==> config.mk <==
export PLATFORM = ihp-sg13g2
export DESIGN_NAME = aoi_pipe
export DESIGN_NICKNAME = d
export VERILOG_FILES = /design/src/rtl/aoi_pkg.sv /design/src/rtl/aoi_stage.sv /design/src/rtl/aoi_pipe.sv
export SDC_FILE = /design/constraint.sdc
export NUM_CORES = 1
export LEC_CHECK = 0
export BUFFER_PORTS_ARGS = -buffer_cell sg13g2_buf_2
export CORE_MARGIN = 20
export CORE_UTILIZATION = 36
export CTS_CLUSTER_DIAMETER = 40
export CTS_CLUSTER_SIZE = 8
export DETAILED_ROUTE_END_ITERATION = 8
export GPL_TIMING_DRIVEN = 0
export PLACE_DENSITY = 0.59
export SYNTH_ARGS = -nofsm -noshare
export SYNTH_HDL_FRONTEND = slang
export SYNTH_SLANG_ARGS = --single-unit
==> constraint.sdc <==
create_clock -name clk -period 1.3 [get_ports clk]
set_input_delay 0.195 -clock clk [delete_from_list [all_inputs] [get_ports clk]]
set_output_delay 0.195 -clock clk [all_outputs]
set_load 0.01 [all_outputs]
==> src/rtl/aoi_pkg.sv <==
// Shared types and constants for the two-stage AND-OR-INVERT / OR-AND-INVERT pipeline.
package aoi_pkg;

  typedef enum logic {
    AOI_MODE = 1'b0,
    OAI_MODE = 1'b1
  } mode_e;

  localparam int ZCNT_W = 16;

  function automatic logic [ZCNT_W-1:0] sat_inc(input logic [ZCNT_W-1:0] v);
    return (v == {ZCNT_W{1'b1}}) ? v : v + 1'b1;
  endfunction

endpackage

==> src/rtl/aoi_stage.sv <==
// One valid/ready pipeline register, 1-cycle latency, full throughput.
// Stalls by holding its payload while downstream is not ready; refills in the cycle it drains.
module aoi_stage #(
  parameter int W = 8
) (
  input  logic         clk,
  input  logic         rst,
  input  logic         in_valid,
  output logic         in_ready,
  input  logic [W-1:0] in_data,
  output logic         out_valid,
  input  logic         out_ready,
  output logic [W-1:0] out_data
);

  assign in_ready = ~out_valid | out_ready;

  always_ff @(posedge clk or posedge rst) begin
    if (rst) begin
      out_valid <= 1'b0;
      out_data  <= '0;
    end else if (in_ready) begin
      out_valid <= in_valid;
      if (in_valid) begin
        out_data <= in_data;
      end
    end
  end

endmodule

==> src/rtl/aoi_pipe.sv <==
// Two-stage AOI/OAI evaluator: terms registered in stage 1, reduce+invert registered in stage 2 (2-cycle latency).
// Valid/ready throughout; stalls propagate back so at most two beats are held; counts delivered zero results.
module aoi_pipe
  import aoi_pkg::*;
#(
  parameter int WIDTH = 8,
  parameter int TERMS = 2
) (
  input  logic               clk,
  input  logic               rst,
  input  logic               in_valid,
  output logic               in_ready,
  input  logic [TERMS*WIDTH-1:0] in_a,
  input  logic [TERMS*WIDTH-1:0] in_b,
  input  logic               in_mode,
  output logic               out_valid,
  input  logic               out_ready,
  output logic [WIDTH-1:0]   out_g,
  output logic [ZCNT_W-1:0]  zero_cnt
);

  localparam int S1_W = TERMS * WIDTH + 1;

  if (TERMS < 2 || TERMS > 8) begin : g_bad_terms
    $error("aoi_pipe: TERMS must lie in 2..8");
  end

  logic                   armed;
  logic                   s1_in_valid;
  logic                   s1_in_ready;
  logic [TERMS*WIDTH-1:0] terms;
  logic [S1_W-1:0]        s1_in_data;
  logic                   s1_valid;
  logic                   s2_in_ready;
  logic [S1_W-1:0]        s1_data;
  mode_e                  s1_mode;
  logic [WIDTH-1:0]       reduced;
  logic [WIDTH-1:0]       s2_in_data;

  // Input stays closed until the first edge after reset release.
  always_ff @(posedge clk or posedge rst) begin
    if (rst) begin
      armed <= 1'b0;
    end else begin
      armed <= 1'b1;
    end
  end

  assign s1_in_valid = in_valid & armed;
  assign in_ready    = s1_in_ready & armed;

  always_comb begin
    terms = '0;
    for (int k = 0; k < TERMS; k++) begin
      if (mode_e'(in_mode) == OAI_MODE) begin
        terms[k*WIDTH +: WIDTH] = in_a[k*WIDTH +: WIDTH] | in_b[k*WIDTH +: WIDTH];
      end else begin
        terms[k*WIDTH +: WIDTH] = in_a[k*WIDTH +: WIDTH] & in_b[k*WIDTH +: WIDTH];
      end
    end
  end

  assign s1_in_data = {in_mode, terms};

  aoi_stage #(.W(S1_W)) u_stage1 (
    .clk       (clk),
    .rst       (rst),
    .in_valid  (s1_in_valid),
    .in_ready  (s1_in_ready),
    .in_data   (s1_in_data),
    .out_valid (s1_valid),
    .out_ready (s2_in_ready),
    .out_data  (s1_data)
  );

  assign s1_mode = mode_e'(s1_data[S1_W-1]);

  // OAI reduces with AND (identity all-ones), AOI with OR (identity zero).
  always_comb begin
    reduced = (s1_mode == OAI_MODE) ? {WIDTH{1'b1}} : {WIDTH{1'b0}};
    for (int k = 0; k < TERMS; k++) begin
      if (s1_mode == OAI_MODE) begin
        reduced = reduced & s1_data[k*WIDTH +: WIDTH];
      end else begin
        reduced = reduced | s1_data[k*WIDTH +: WIDTH];
      end
    end
  end

  assign s2_in_data = ~reduced;

  aoi_stage #(.W(WIDTH)) u_stage2 (
    .clk       (clk),
    .rst       (rst),
    .in_valid  (s1_valid),
    .in_ready  (s2_in_ready),
    .in_data   (s2_in_data),
    .out_valid (out_valid),
    .out_ready (out_ready),
    .out_data  (out_g)
  );

  always_ff @(posedge clk or posedge rst) begin
    if (rst) begin
      zero_cnt <= '0;
    end else if (out_valid && out_ready && (out_g == '0)) begin
      zero_cnt <= sat_inc(zero_cnt);
    end
  end

endmodule

; ---- Word level (Yosys, flattened, before mapping)
; Cells that the tools add are included.
[op_classes]
add_sub_neg = 1
n_eq_ne = 1
mux = 5
bitwise = 16
n_reduce_logical = 6
[op_table]
columns = operator, count
row1 = $mux 8, 5
row2 = $and 8x8->8, 4
row3 = $or 8x8->8, 4
row4 = $add 16x1->16 const B, 1
row5 = $eq 16x16->1 const B, 1
row6 = $logic_not 8->1, 1
row7 = $not 8->8, 1
row8 = $reduce_and 2->1, 3
row9 = $not 1->1, 3
row10 = $and 1x1->1, 2
row11 = $logic_and 1x1->1, 2
row12 = $or 1x1->1, 2
[word_totals]
ff_bits = 44
input_bits = 37
out_inout_bits = 26
elab_cells = 35

; ---- Longest topological paths before layout
; Gate-level depths: netlist (run 1).
[logic_depth]
depth_word = 6
mapped_depth = 6
depth_no_buf = 5

; ---- Modules after synthesis
; From an unflattened synthesis (run 1), not the netlist that was laid out.
[hier_totals]
cells_unflattened = 220
hier_area_um2 = 4022.5
[by_module_without_submodules]
columns = mod, n_inst, cells_each, area_per_inst_um2, seq_area_each_um2
row1 = aoi_pipe, 1, 159, 2130.1, 832.8
row2 = aoi_stage (u_stage1), 1, 40, 1266.5, 881.8
row3 = aoi_stage (u_stage2), 1, 21, 626.0, 440.9

; ---- Worst setup path after synthesis (run 1)
; No wires, ideal clock.
[synth_timing]
path_kind = register -> register
startpoint = register zero_cnt[1]
endpoint = register zero_cnt[12]
setup_ns = 0.124
arrival_ns = 1.124
required_ns = 1.176
setup_slack_ns = 0.052
path_stages_with_launch = 6
n_path_buf = 0
synth_period_minus_slack_ns = 1.248
path_cell_list = dfrbpq_1 > and4_2 > and4_1 > nand4_1 > nor3_1 > xor2_1
[synth_between]
elab_chain_cells = 3
word_cells_on_any_way = 4
cone_classes = 1 x add/sub / 1 x eq/ne / 1 x bitwise / 1 x reduce/logical
[synth_lines]
columns = item, line_no
row1 = from (decl), aoi_pipe.sv:19  ; output logic [ZCNT_W-1:0] zero_cnt
row2 = from (signal assigned), aoi_pipe.sv:107  ; zero_cnt <= sat_inc(zero_cnt);
row3 = "parallel branches: the longest is 3 deep, another holds $add 16x1->16", -
; Several ways; the timed one is not identified.
; A chain may end at the register's enable or synchronous reset.

; ---- Worst setup path after layout (run 1)
[layout_timing]
startpoint = register zero_cnt[3]
endpoint = register zero_cnt[12]
; Same word-level chain as after synthesis.

==> flow_summary.json, run 1 <==
{
  "ir_drop_uv": 4119,
  "fin_area_mm2": 0.004857,
  "synth_top_area_cell": "dfrbpq_1",
  "syn-mean-instance-area_um2": 17.69,
  "cts_tree": "done",
  "synthTopCellsByArea": "dfrbpq_1 (54%), a21oi_1 (6.2%), a21o_1 (5.4%)",
  "io_pins": 63,
  "n_antenna_cell": 0,
  "htreeDepth": 3,
  "cts_buffers": 9,
  "netlist_area_mm2": 0.003963,
  "dr.pass1.iters": 4,
  "arrival_ns": 1.33,
  "area_growth_pct": 22.57,
  "worst_pin_slew_ns": 0.2399,
  "fin_skew_ns": 0.003936,
  "synthFlopType": "dfrbpq_1",
  "fmax_mhz": 822.8,
  "ctsHoldBuffers": 0,
  "grt_pass1_vias": 1960,
  "place_congestion": 0.5377,
  "grt_max_degree": 9,
  "core_area_mm2": 0.01068,
  "startpoint_type": "flip-flop",
  "synth_top_area_share": 0.5440,
  "cp_cell_sequence": "and4_2, and4_1, nand4_1, buf_4, nor3_2, xor2_1",
  "slew_violations": 0,
  "instances_no_fill": 317,
  "required_ns": 1.41,
  "multi_input_area_mm2": 0.001735,
  "grt_first_pass_wirelength_um": 13020,
  "drtIter0Drc": 64,
  "placed_area_mm2": 0.004641,
  "cp_max_fo": 6,
  "synth.distinct_cells": 25,
  "seq_area_mm2": 0.002161,
  "drv_cap": 0,
  "hold_viol_final": 0,
  "p_per_area_mw_per_mm2": 648.6,
  "initial_core_util": 0.3711,
  "dp_hpwl_um": 6621,
  "ant_nets": 0,
  "synthTopCellsByCount": "dfrbpq_1 (44), a21oi_1 (27), nor2_1 (22)",
  "dp.cells": 302,
  "die_y_um": 144.9,
  "synth_seq_cells": 44,
  "die_x_um": 144.9,
  "critical_path_buf_inv_count": 1,
  "setup_viol": 0,
  "critPathSlowestCell": "and4_2",
  "leakage_nw": 381.4,
  "antenna_found_initial": 0,
  "layout_min_cycle_time_ns": 1.215,
  "ys_seq_area_frac": 0.5440,
  "outcome": "finished, final reports clean",
  "viasPerCell": 5.842,
  "route.detailed.drc": 0,
  "maxSlewHeadroom": 0.9043,
  "path_delay_family": "simple AND/OR/NAND/NOR gates",
  "pre_cts_ws_ns": -0.1019,
  "io_buffers": 62,
  "synth_fp_nets": 261,
  "root_buffer": "buf_4",
  "crit_path_max_incr_delay_ns": 0.23,
  "avgRoutedWirePerCell_um": 26.84,
  "rows": 27,
  "gr-total-overflow": 0,
  "clk_latency_ns": 0.23,
  "final_nets": 352,
  "drt_wl_total_um": 8509,
  "grt_usage": 0.05651,
  "yosysWarnings": 1,
  "fp.dieArea_mm2": 0.02100,
  "num-fill-cells": 669,
  "cts.path.max_buffers": 2,
  "cts_sinks": 44,
  "cp-end-kind": "flip-flop",
  "drv_fanout": 0,
  "dr_total_vias": 1852,
  "syn_inst": 224,
  "min_path_type": "primary input to flip-flop",
  "clk_pin_slew_ns": 0.04,
  "layout-drive-gt1-share": 0.2713,
  "tap_cells": 0,
  "setup_slack_ns": 0.08467,
  "fin_crit_sh": 0.9349,
  "crit_type": "flip-flop to flip-flop",
  "yosysMostFrequentCell": "dfrbpq_1"
}
-- sequential cells by signal, indices dropped and copies added, names as in the netlist --
| name | count |
|---|---|
| zero_cnt | 16 |
| u_stage2.out_data | 8 |
| armed | 1 |
| u_stage1.out_valid | 1 |
| u_stage2.out_valid | 1 |
| u_stage1.out_data | 17 |
-- placed cells by master (no fill, tap or decap), types with 7 or more instances in the layout --
master / n
dfrbpq_1: 41
nor2b_1: 7
a21oi_1: 27
mux2_1: 10
buf_1: 20
a21o_1: 17
nand2_1: 10
nor3_1: 19
nor2_1: 22
buf_2: 66
inv_1: 12
buf_4: 10
nand2b_1: 10
-- worst reg2reg max path, delay by kind of cell, from the launching register on --
kind	cells	stage delay, ns
DFF	1	0.21
buffers and inverters	1	0.13
xor gates and xnor gates	1	0.11
and+or+nand+nor	4	0.64
-- power by group --
part | switching (W) | internal [W]
combinational | 0.000203 | 0.000238
clock | 0.000300 | 0.000263
sequential | 0.0000969 | 0.00205
total | 0.000600 | 0.00255
-- per-stage QoR --
stage / TNS [ns] / hold slack (ns) / utilization / power (W)
3_5_place_dp: -0.6384 / 0.2932 / 0.4346 / 0.002612
2_1_floorplan: 0 / 0.2735 / - / 0.002387
3_3_place_gp: -10.84 / 0.2793 / 0.4237 / 0.002586
6_report: 0 / 0.1748 / 0.4548 / 0.003150
4_1_cts: 0 / 0.1668 / 0.4512 / 0.003177
5_1_grt: -0.008733 / 0.1584 / 0.4548 / 0.003278
-- routing by layer --
layer   vias to the layer above  global-route usage  wire (um)  share of wire
Metal3                       12             0.09161       3811           0.45
Metal2                      840              0.1401       4676           0.55
Metal1                     1000                   -          -              -
Metal4                        0                   0         21         0.0025
Metal5                        -                   0          0              0
-- worst paths after layout --
kind                                         start                              to  slack (ns)  cells after the start
min                                      out_ready  u_stage1.out_valid$_DFFE_PP0P_        0.17                      3
max                        zero_cnt[3]$_DFFE_PP0P_        zero_cnt[12]$_DFFE_PP0P_        0.08                      6
min reg2reg                zero_cnt[2]$_DFFE_PP0P_         zero_cnt[2]$_DFFE_PP0P_        0.29                      1
min in group asynchronous                      rst         zero_cnt[5]$_DFFE_PP0P_        0.29                      3
max reg2reg                zero_cnt[3]$_DFFE_PP0P_        zero_cnt[12]$_DFFE_PP0P_        0.08                      6
max in group asynchronous                      rst         zero_cnt[8]$_DFFE_PP0P_        0.43                      5
-- kinds of logic (layout without fill, tap and decap cells) --
kind of cell / Yosys count / in the layout / share of synthesized area
other: 1 / 1 / 0.001832
AO/OA/AOI/OAI: 46 / 46 / 0.1209
multiplexers: 10 / 10 / 0.04579
buffers and inverters: 15 / 108 / 0.02381
flip-flops: 44 / 44 / 0.5440
XOR/XNOR: 10 / 10 / 0.03663
AND/OR/NAND/NOR: 98 / 98 / 0.2271
-- layout make-up --
class / count / share of cell area
tie: 1 / 0.001494
inverter: 8 / 0.008965
sequential: 44 / 0.4449
clock inverter: 4 / 0.004483
buffer: 7 / 0.01083
multi-input combinational: 164 / 0.3571
clock buffer: 9 / 0.02690
timing repair buffer: 80 / 0.1453
-- what timing repair did --
item | CTS | global route
gates resized for setup | 1 | 10
pin swaps | 1 | 1
setup buffers | 2 | 0
setup endpoints to repair | 10 | 18
Note: power is estimated with default switching activity, not from simulation.
==> run 2: changes to the inputs <==
Settings changed: CELL_PAD_IN_SITES_DETAIL_PLACEMENT from default to 1, CELL_PAD_IN_SITES_GLOBAL_PLACEMENT from default to 2, CORE_UTILIZATION 36 to 35, PLACE_DENSITY 0.59 to 0.83.
==> run 2 against run 1 <==
Against the previous run: critical path depth is the same; sequential power is essentially flat; utilization shrank 0.89 points; setup slack lost 0.014 ns; count of clock-buffer cells in the layout is the same; cell area shrank 0.60%; sequential cell count is the same; first-iteration DRC count grew 14%; non-clock buffer count shrank 1; via count shrank 1.1%.
==> flow_summary.json, run 2 (same netlist as run 1, synthesis figures left out) <==
{
  "power.total_w": 0.003138,
  "swShare": 0.1882,
  "ant_nets": 0,
  "clk_latency_ns": 0.23,
  "worst_pin_slew_ns": 0.2260,
  "ir_drop_uv": 6961,
  "fin_crit_sh": 0.9457,
  "drt_wl_total_um": 8445,
  "intPower_w": 0.002547,
  "required_ns": 1.41,
  "whs_ns": 0.1747,
  "fin_skew_ns": 0.003990,
  "drtIter0Drc": 73,
  "largest_reg_flops": 17,
  "die_x_um": 146.4,
  "p_per_area_mw_per_mm2": 650.0,
  "hold_viol_final": 0,
  "finalSetupTns_ns": 0,
  "core_area_mm2": 0.01083,
  "root_buffer": "buf_4",
  "grt_first_pass_wirelength_um": 12830,
  "drv_fanout": 0,
  "grt_max_degree": 9,
  "die_y_um": 146.4,
  "layout_min_cycle_time_ns": 1.229,
  "holdPathStages": 3,
  "area_growth_pct": 21.84,
  "top_register": "u_stage1.out_data",
  "cp_max_fo": 6,
  "mostFrequentLayoutCell": "buf_2",
  "seq_area_mm2": 0.002157,
  "layout-drive-gt1-share": 0.2532,
  "final_cell_mix": "buf_2 (64), dfrbpq_1 (43), a21oi_1 (27)",
  "instances_no_fill": 316,
  "io_buffers": 62,
  "initial_core_util": 0.3660,
  "viasPerCell": 5.797,
  "place_congestion": 0.5308,
  "drv_cap": 0,
  "dr_total_vias": 1832,
  "antenna_found_initial": 0,
  "setup_viol": 0,
  "seqPwrFrac": 0.683,
  "min_path_type": "primary input to flip-flop",
  "tap_cells": 0,
  "pre_cts_ws_ns": -0.1093,
  "dp_hpwl_um": 6839,
  "htreeDepth": 3,
  "avgRoutedWirePerCell_um": 26.72,
  "leakage_nw": 368.2,
  "cts_sinks": 44,
  "gr-total-overflow": 0,
  "reg.largest.list": "u_stage1.out_data x17, zero_cnt x16, u_stage2.out_data x8",
  "grt_usage": 0.05477,
  "dr.pass1.iters": 6,
  "rows": 27,
  "dp.cells": 301,
  "cts_tree": "done",
  "cts_buffers": 9,
  "outcome": "finished, final reports clean",
  "multi_input_area_mm2": 0.001720,
  "worstRegToRegCells": 6,
  "final_nets": 351,
  "io_pins": 63,
  "crit_type": "flip-flop to flip-flop",
  "p_sw_w": 0.0005907,
  "cp-end-kind": "flip-flop",
  "cts.path.max_buffers": 2,
  "route.detailed.drc": 0,
  "n_antenna_cell": 0,
  "grt_pass1_vias": 1967,
  "arrival_ns": 1.34,
  "setup_slack_ns": 0.07055,
  "clk_pin_slew_ns": 0.04,
  "fp.dieArea_mm2": 0.02143,
  "pwr-share-clk": 0.180,
  "startpoint_type": "flip-flop",
  "num-fill-cells": 763,
  "fmax_mhz": 813.4,
  "combPwrFrac": 0.137,
  "maxSlewHeadroom": 0.9099,
  "slew_violations": 0
}
==> run 2: cell count changes in the layout (fill, tap and decap cells not counted) <==
cell	before	now
dfrbpq_1	41	43
dfrbpq_2	3	1
buf_1	20	21
nor3_1	19	21
buf_2	66	64
nor3_2	2	0
==> run 2: area by class of cell <==
cell class,count,area share
Clock buffer,9,0.02706
Inverter,8,0.009019
Multi-Input combinational cell,164,0.3563
Clock inverter,4,0.004510
Buffer,7,0.01052
Timing Repair Buffer,79,0.1443
Sequential cell,44,0.4468
Tie cell,1,0.001503
==> run 2: path summary, 6_finish.rpt <==
check	from	to	slack, ns
max	zero_cnt[2]$_DFFE_PP0P_	zero_cnt[12]$_DFFE_PP0P_	0.07
min	out_ready	u_stage1.out_valid$_DFFE_PP0P_	0.17
max reg2reg	zero_cnt[2]$_DFFE_PP0P_	zero_cnt[12]$_DFFE_PP0P_	0.07
min reg2reg	zero_cnt[1]$_DFFE_PP0P_	zero_cnt[1]$_DFFE_PP0P_	0.30
max in group asynchronous	rst	u_stage1.out_data[16]$_DFFE_PP0P_	0.54
min in group asynchronous	rst	zero_cnt[6]$_DFFE_PP0P_	0.21
==> run 2: critical path, stage by stage (launching register included) <==
cell	delay [ns]
dfrbpq_1	0.22
and4_2	0.23
and4_1	0.16
nand4_1	0.13
buf_4	0.13
nor3_1	0.11
xor2_1	0.12
==> run 2: routing by layer <==
layer   up-vias  routed length (um)  track usage  share of wire
Metal1      998                   -            -              -
Metal2      818                4579       0.1409           0.54
Metal3       14                3805      0.08501           0.45
Metal4        2                  54            0         0.0064
Metal5        -                   6            0        0.00071
==> run 2: repair_timing <==
item | in CTS | in global routing
endpoints found under the hold margin | 0 | 0
endpoints found under the setup margin | 8 | 18
setup buffers | 1 | 1
resized for setup | 1 | 4
pin swaps | 1 | 2
hold buffers | 0 | 0
==> run 2: per-stage QoR <==
stage	instance area, um^2	utilization
3_5_place_dp	4634	0.4280
5_1_grt	4828	0.4460
6_report	4828	0.4460
4_1_cts	4805	0.4438
2_1_floorplan	3963	-
3_3_place_gp	4525	0.4180
==> run 2: power by group through the flow <==
| stage | registers [W] | logic [W] | clock network [W] |
|---|---|---|---|
| CTS | 0.00215 | 0.000441 | 0.000585 |
| global placement | 0.00217 | 0.000416 | 0 |
| global route | 0.00216 | 0.000475 | 0.000633 |
| detailed placement | 0.00217 | 0.000439 | 0 |
| floorplan | 0.00216 | 0.000223 | 0 |
| finish | 0.00214 | 0.000429 | 0.000566 |
==> run 3: changes to the inputs <==
Settings changed: ABC_AREA from default to 1, CORE_UTILIZATION 35 to 34.
==> run 3 against run 2 <==
Against the previous run: the flow now finishes with violations (negative setup slack); non-clock buffer count is 25 higher; register-to-register slack worse by 0.32 ns; die area is 5.9% higher; critical path type unchanged; critical endpoint is now zero_cnt[2]$_DFFE_PP0P_.
==> flow_summary.json, run 3 <==
{
  "critPathSlowestCell": "dfrbpq_2",
  "cp-end-kind": "flip-flop",
  "cp_max_fo": 5,
  "clk_pin_slew_ns": 0.05,
  "synthTopCellsByCount": "nand2_1 (60), dfrbpq_1 (44), o21ai_1 (34)",
  "cts_tree": "done",
  "tap_cells": 0,
  "mostFrequentLayoutCell": "buf_2",
  "n_antenna_cell": 0,
  "ant_nets": 0,
  "reg.largest.list": "u_stage1.out_data x17, zero_cnt x16, u_stage2.out_data x8",
  "syn_inst": 278,
  "pre_cts_ws_ns": -0.6806,
  "fin_skew_ns": 0.005936,
  "setup_viol": 16,
  "core_area_mm2": 0.01168,
  "setup_slack_ns": -0.2512,
  "area_growth_pct": 26.83,
  "die_y_um": 150.7,
  "htreeDepth": 3,
  "synth_top_area_share": 0.5174,
  "initial_core_util": 0.3565,
  "cts.path.max_buffers": 2,
  "yosysWarnings": 1,
  "layout-drive-gt1-share": 0.2538,
  "synthTopCellsByArea": "dfrbpq_1 (52%), nand2_1 (10%), o21ai_1 (7.4%)",
  "gr-total-overflow": 0,
  "cts_buffers": 9,
  "grt_usage": 0.06032,
  "clk_latency_ns": 0.23,
  "route.detailed.drc": 0,
  "ys_seq_area_frac": 0.5174,
  "cts_sinks": 44,
  "rows": 28,
  "min_path_type": "primary input to flip-flop",
  "drv_cap": 0,
  "final_nets": 426,
  "synth.distinct_cells": 24,
  "top_register": "u_stage1.out_data",
  "synth_fp_nets": 315,
  "slew_violations": 0,
  "maxSlewHeadroom": 0.8334,
  "root_buffer": "buf_4",
  "grt_setup_unrepaired": "true",
  "final_cell_mix": "buf_2 (65), nand2_1 (54), buf_1 (45)",
  "startpoint_type": "flip-flop",
  "synthFlopType": "dfrbpq_1",
  "power.total_w": 0.003192,
  "drv_fanout": 0,
  "grt_pass1_vias": 2273,
  "place_congestion": 0.5365,
  "viasPerCell": 5.538,
  "syn-mean-instance-area_um2": 14.99,
  "avgRoutedWirePerCell_um": 24.61,
  "ctsHoldBuffers": 0,
  "synth_top_area_cell": "dfrbpq_1",
  "die_x_um": 150.7,
  "critPathMostFrequentCell": "nand2_2",
  "outcome": "finished, violations left",
  "dr.pass1.iters": 4,
  "num-fill-cells": 873,
  "yosysMostFrequentCell": "nand2_1",
  "drt_wl_total_um": 9698,
  "leakage_nw": 383.3,
  "cp_cell_sequence": "nand2_2, nor3_2, nand4_1, buf_2, nor3_2, nand4_1, nor3_2, nand3_1, buf_4, buf_8, buf_2, nand2_2, nand2_2, nand2_2",
  "io_buffers": 61,
  "antenna_found_initial": 0,
  "io_pins": 63,
  "p_per_area_mw_per_mm2": 604.1,
  "arrival_ns": 1.67,
  "netlist_area_mm2": 0.004166,
  "grt_first_pass_wirelength_um": 15030,
  "worst_pin_slew_ns": 0.4178,
  "fp.dieArea_mm2": 0.02271,
  "largest_reg_flops": 17,
  "hold_viol_final": 0,
  "violations": "negative setup slack",
  "crit_type": "flip-flop to flip-flop",
  "fmax_mhz": 644.7,
  "synth_seq_cells": 44,
  "dp_hpwl_um": 7619,
  "ir_drop_uv": 4065,
  "grt_max_degree": 9,
  "dr_total_vias": 2182,
  "fin_crit_sh": 1.193,
  "layout_min_cycle_time_ns": 1.551,
  "drtIter0Drc": 124,
  "required_ns": 1.42,
  "crit_path_max_incr_delay_ns": 0.20
}
run 3: cell type report:
| type | instances | area [um^2] | area share |
|---|---|---|---|
| buffer | 10 | 79.83 | 0.01511 |
| clock buffer | 12 | 152.4 | 0.02885 |
| clock inverter | 4 | 21.77 | 0.004121 |
| inverter | 27 | 150.6 | 0.02850 |
| multi-input combinational | 195 | 1818 | 0.3441 |
| sequential | 44 | 2163 | 0.4093 |
| tie | 1 | 7.258 | 0.001374 |
| timing repair buffer | 101 | 890.9 | 0.1686 |
run 3: path summary, 6_finish.rpt:
kind	slack [ns]	cells after the start	startpoint	to
hold reg to reg	0.30	2	zero_cnt[8]$_DFFE_PP0P_	zero_cnt[8]$_DFFE_PP0P_
setup / recovery	-0.25	14	zero_cnt[1]$_DFFE_PP0P_	zero_cnt[2]$_DFFE_PP0P_
hold / removal	0.14	2	out_ready	u_stage2.out_valid$_DFFE_PP0P_
setup reg to reg	-0.25	14	zero_cnt[1]$_DFFE_PP0P_	zero_cnt[2]$_DFFE_PP0P_
min in group asynchronous	0.35	3	rst	zero_cnt[9]$_DFFE_PP0P_
max in group asynchronous	0.30	5	rst	u_stage2.out_data[5]$_DFFE_PP0P_
run 3: cell families (layout without fill, tap and decap cells):
kind of cell | count (synthesis) | after routing | share of synthesized area
flip-flops | 44 | 44 | 0.5174
buffers and inverters | 38 | 154 | 0.05662
XOR/XNOR | 6 | 6 | 0.02091
AND/OR/NAND/NOR | 119 | 119 | 0.2369
other | 1 | 1 | 0.001742
AO/OA/AOI/OAI | 70 | 70 | 0.1664
run 3: power breakdown:
part | internal, W | total, W | switching, W
clock | 0.000290 | 0.000606 | 0.000317
combinational | 0.000195 | 0.000436 | 0.000241
sequential | 0.00206 | 0.00215 | 0.0000862
run 3: per-stage QoR:
step	TNS, ns	util	hold slack, ns	instance area [um^2]	instances
after floorplan	-1.983	-	0.2741	4180	278
after global placement	-17.46	0.4051	0.2838	4734	339
after detailed placement	-9.414	0.4157	0.2880	4857	356
after CTS	-4.339	0.4443	0.1201	5191	384
after global routing	-5.556	0.4522	0.1286	5284	394
final	-3.174	0.4522	0.1350	5284	394
run 3: critical path: cells and delay by family (launching register included):
kind          cells  cell delay (ns)
simple gates     10             0.84
buf+inv           4             0.38
flops             1             0.20
run 3: timing repair:
action                     in CTS  in global routing
cloned                          0                  0
pin swaps                       7                  4
resized for setup              14                  6
setup endpoints to repair      25                 30
setup buffers                  13                 10
run 3: metal layers:
layer,wire (um),track usage,up-vias
Metal5,0,0,-
Metal2,5321,0.1601,962
Metal3,4137,0.08947,34
Metal1,-,-,1186
Metal4,240,0,0
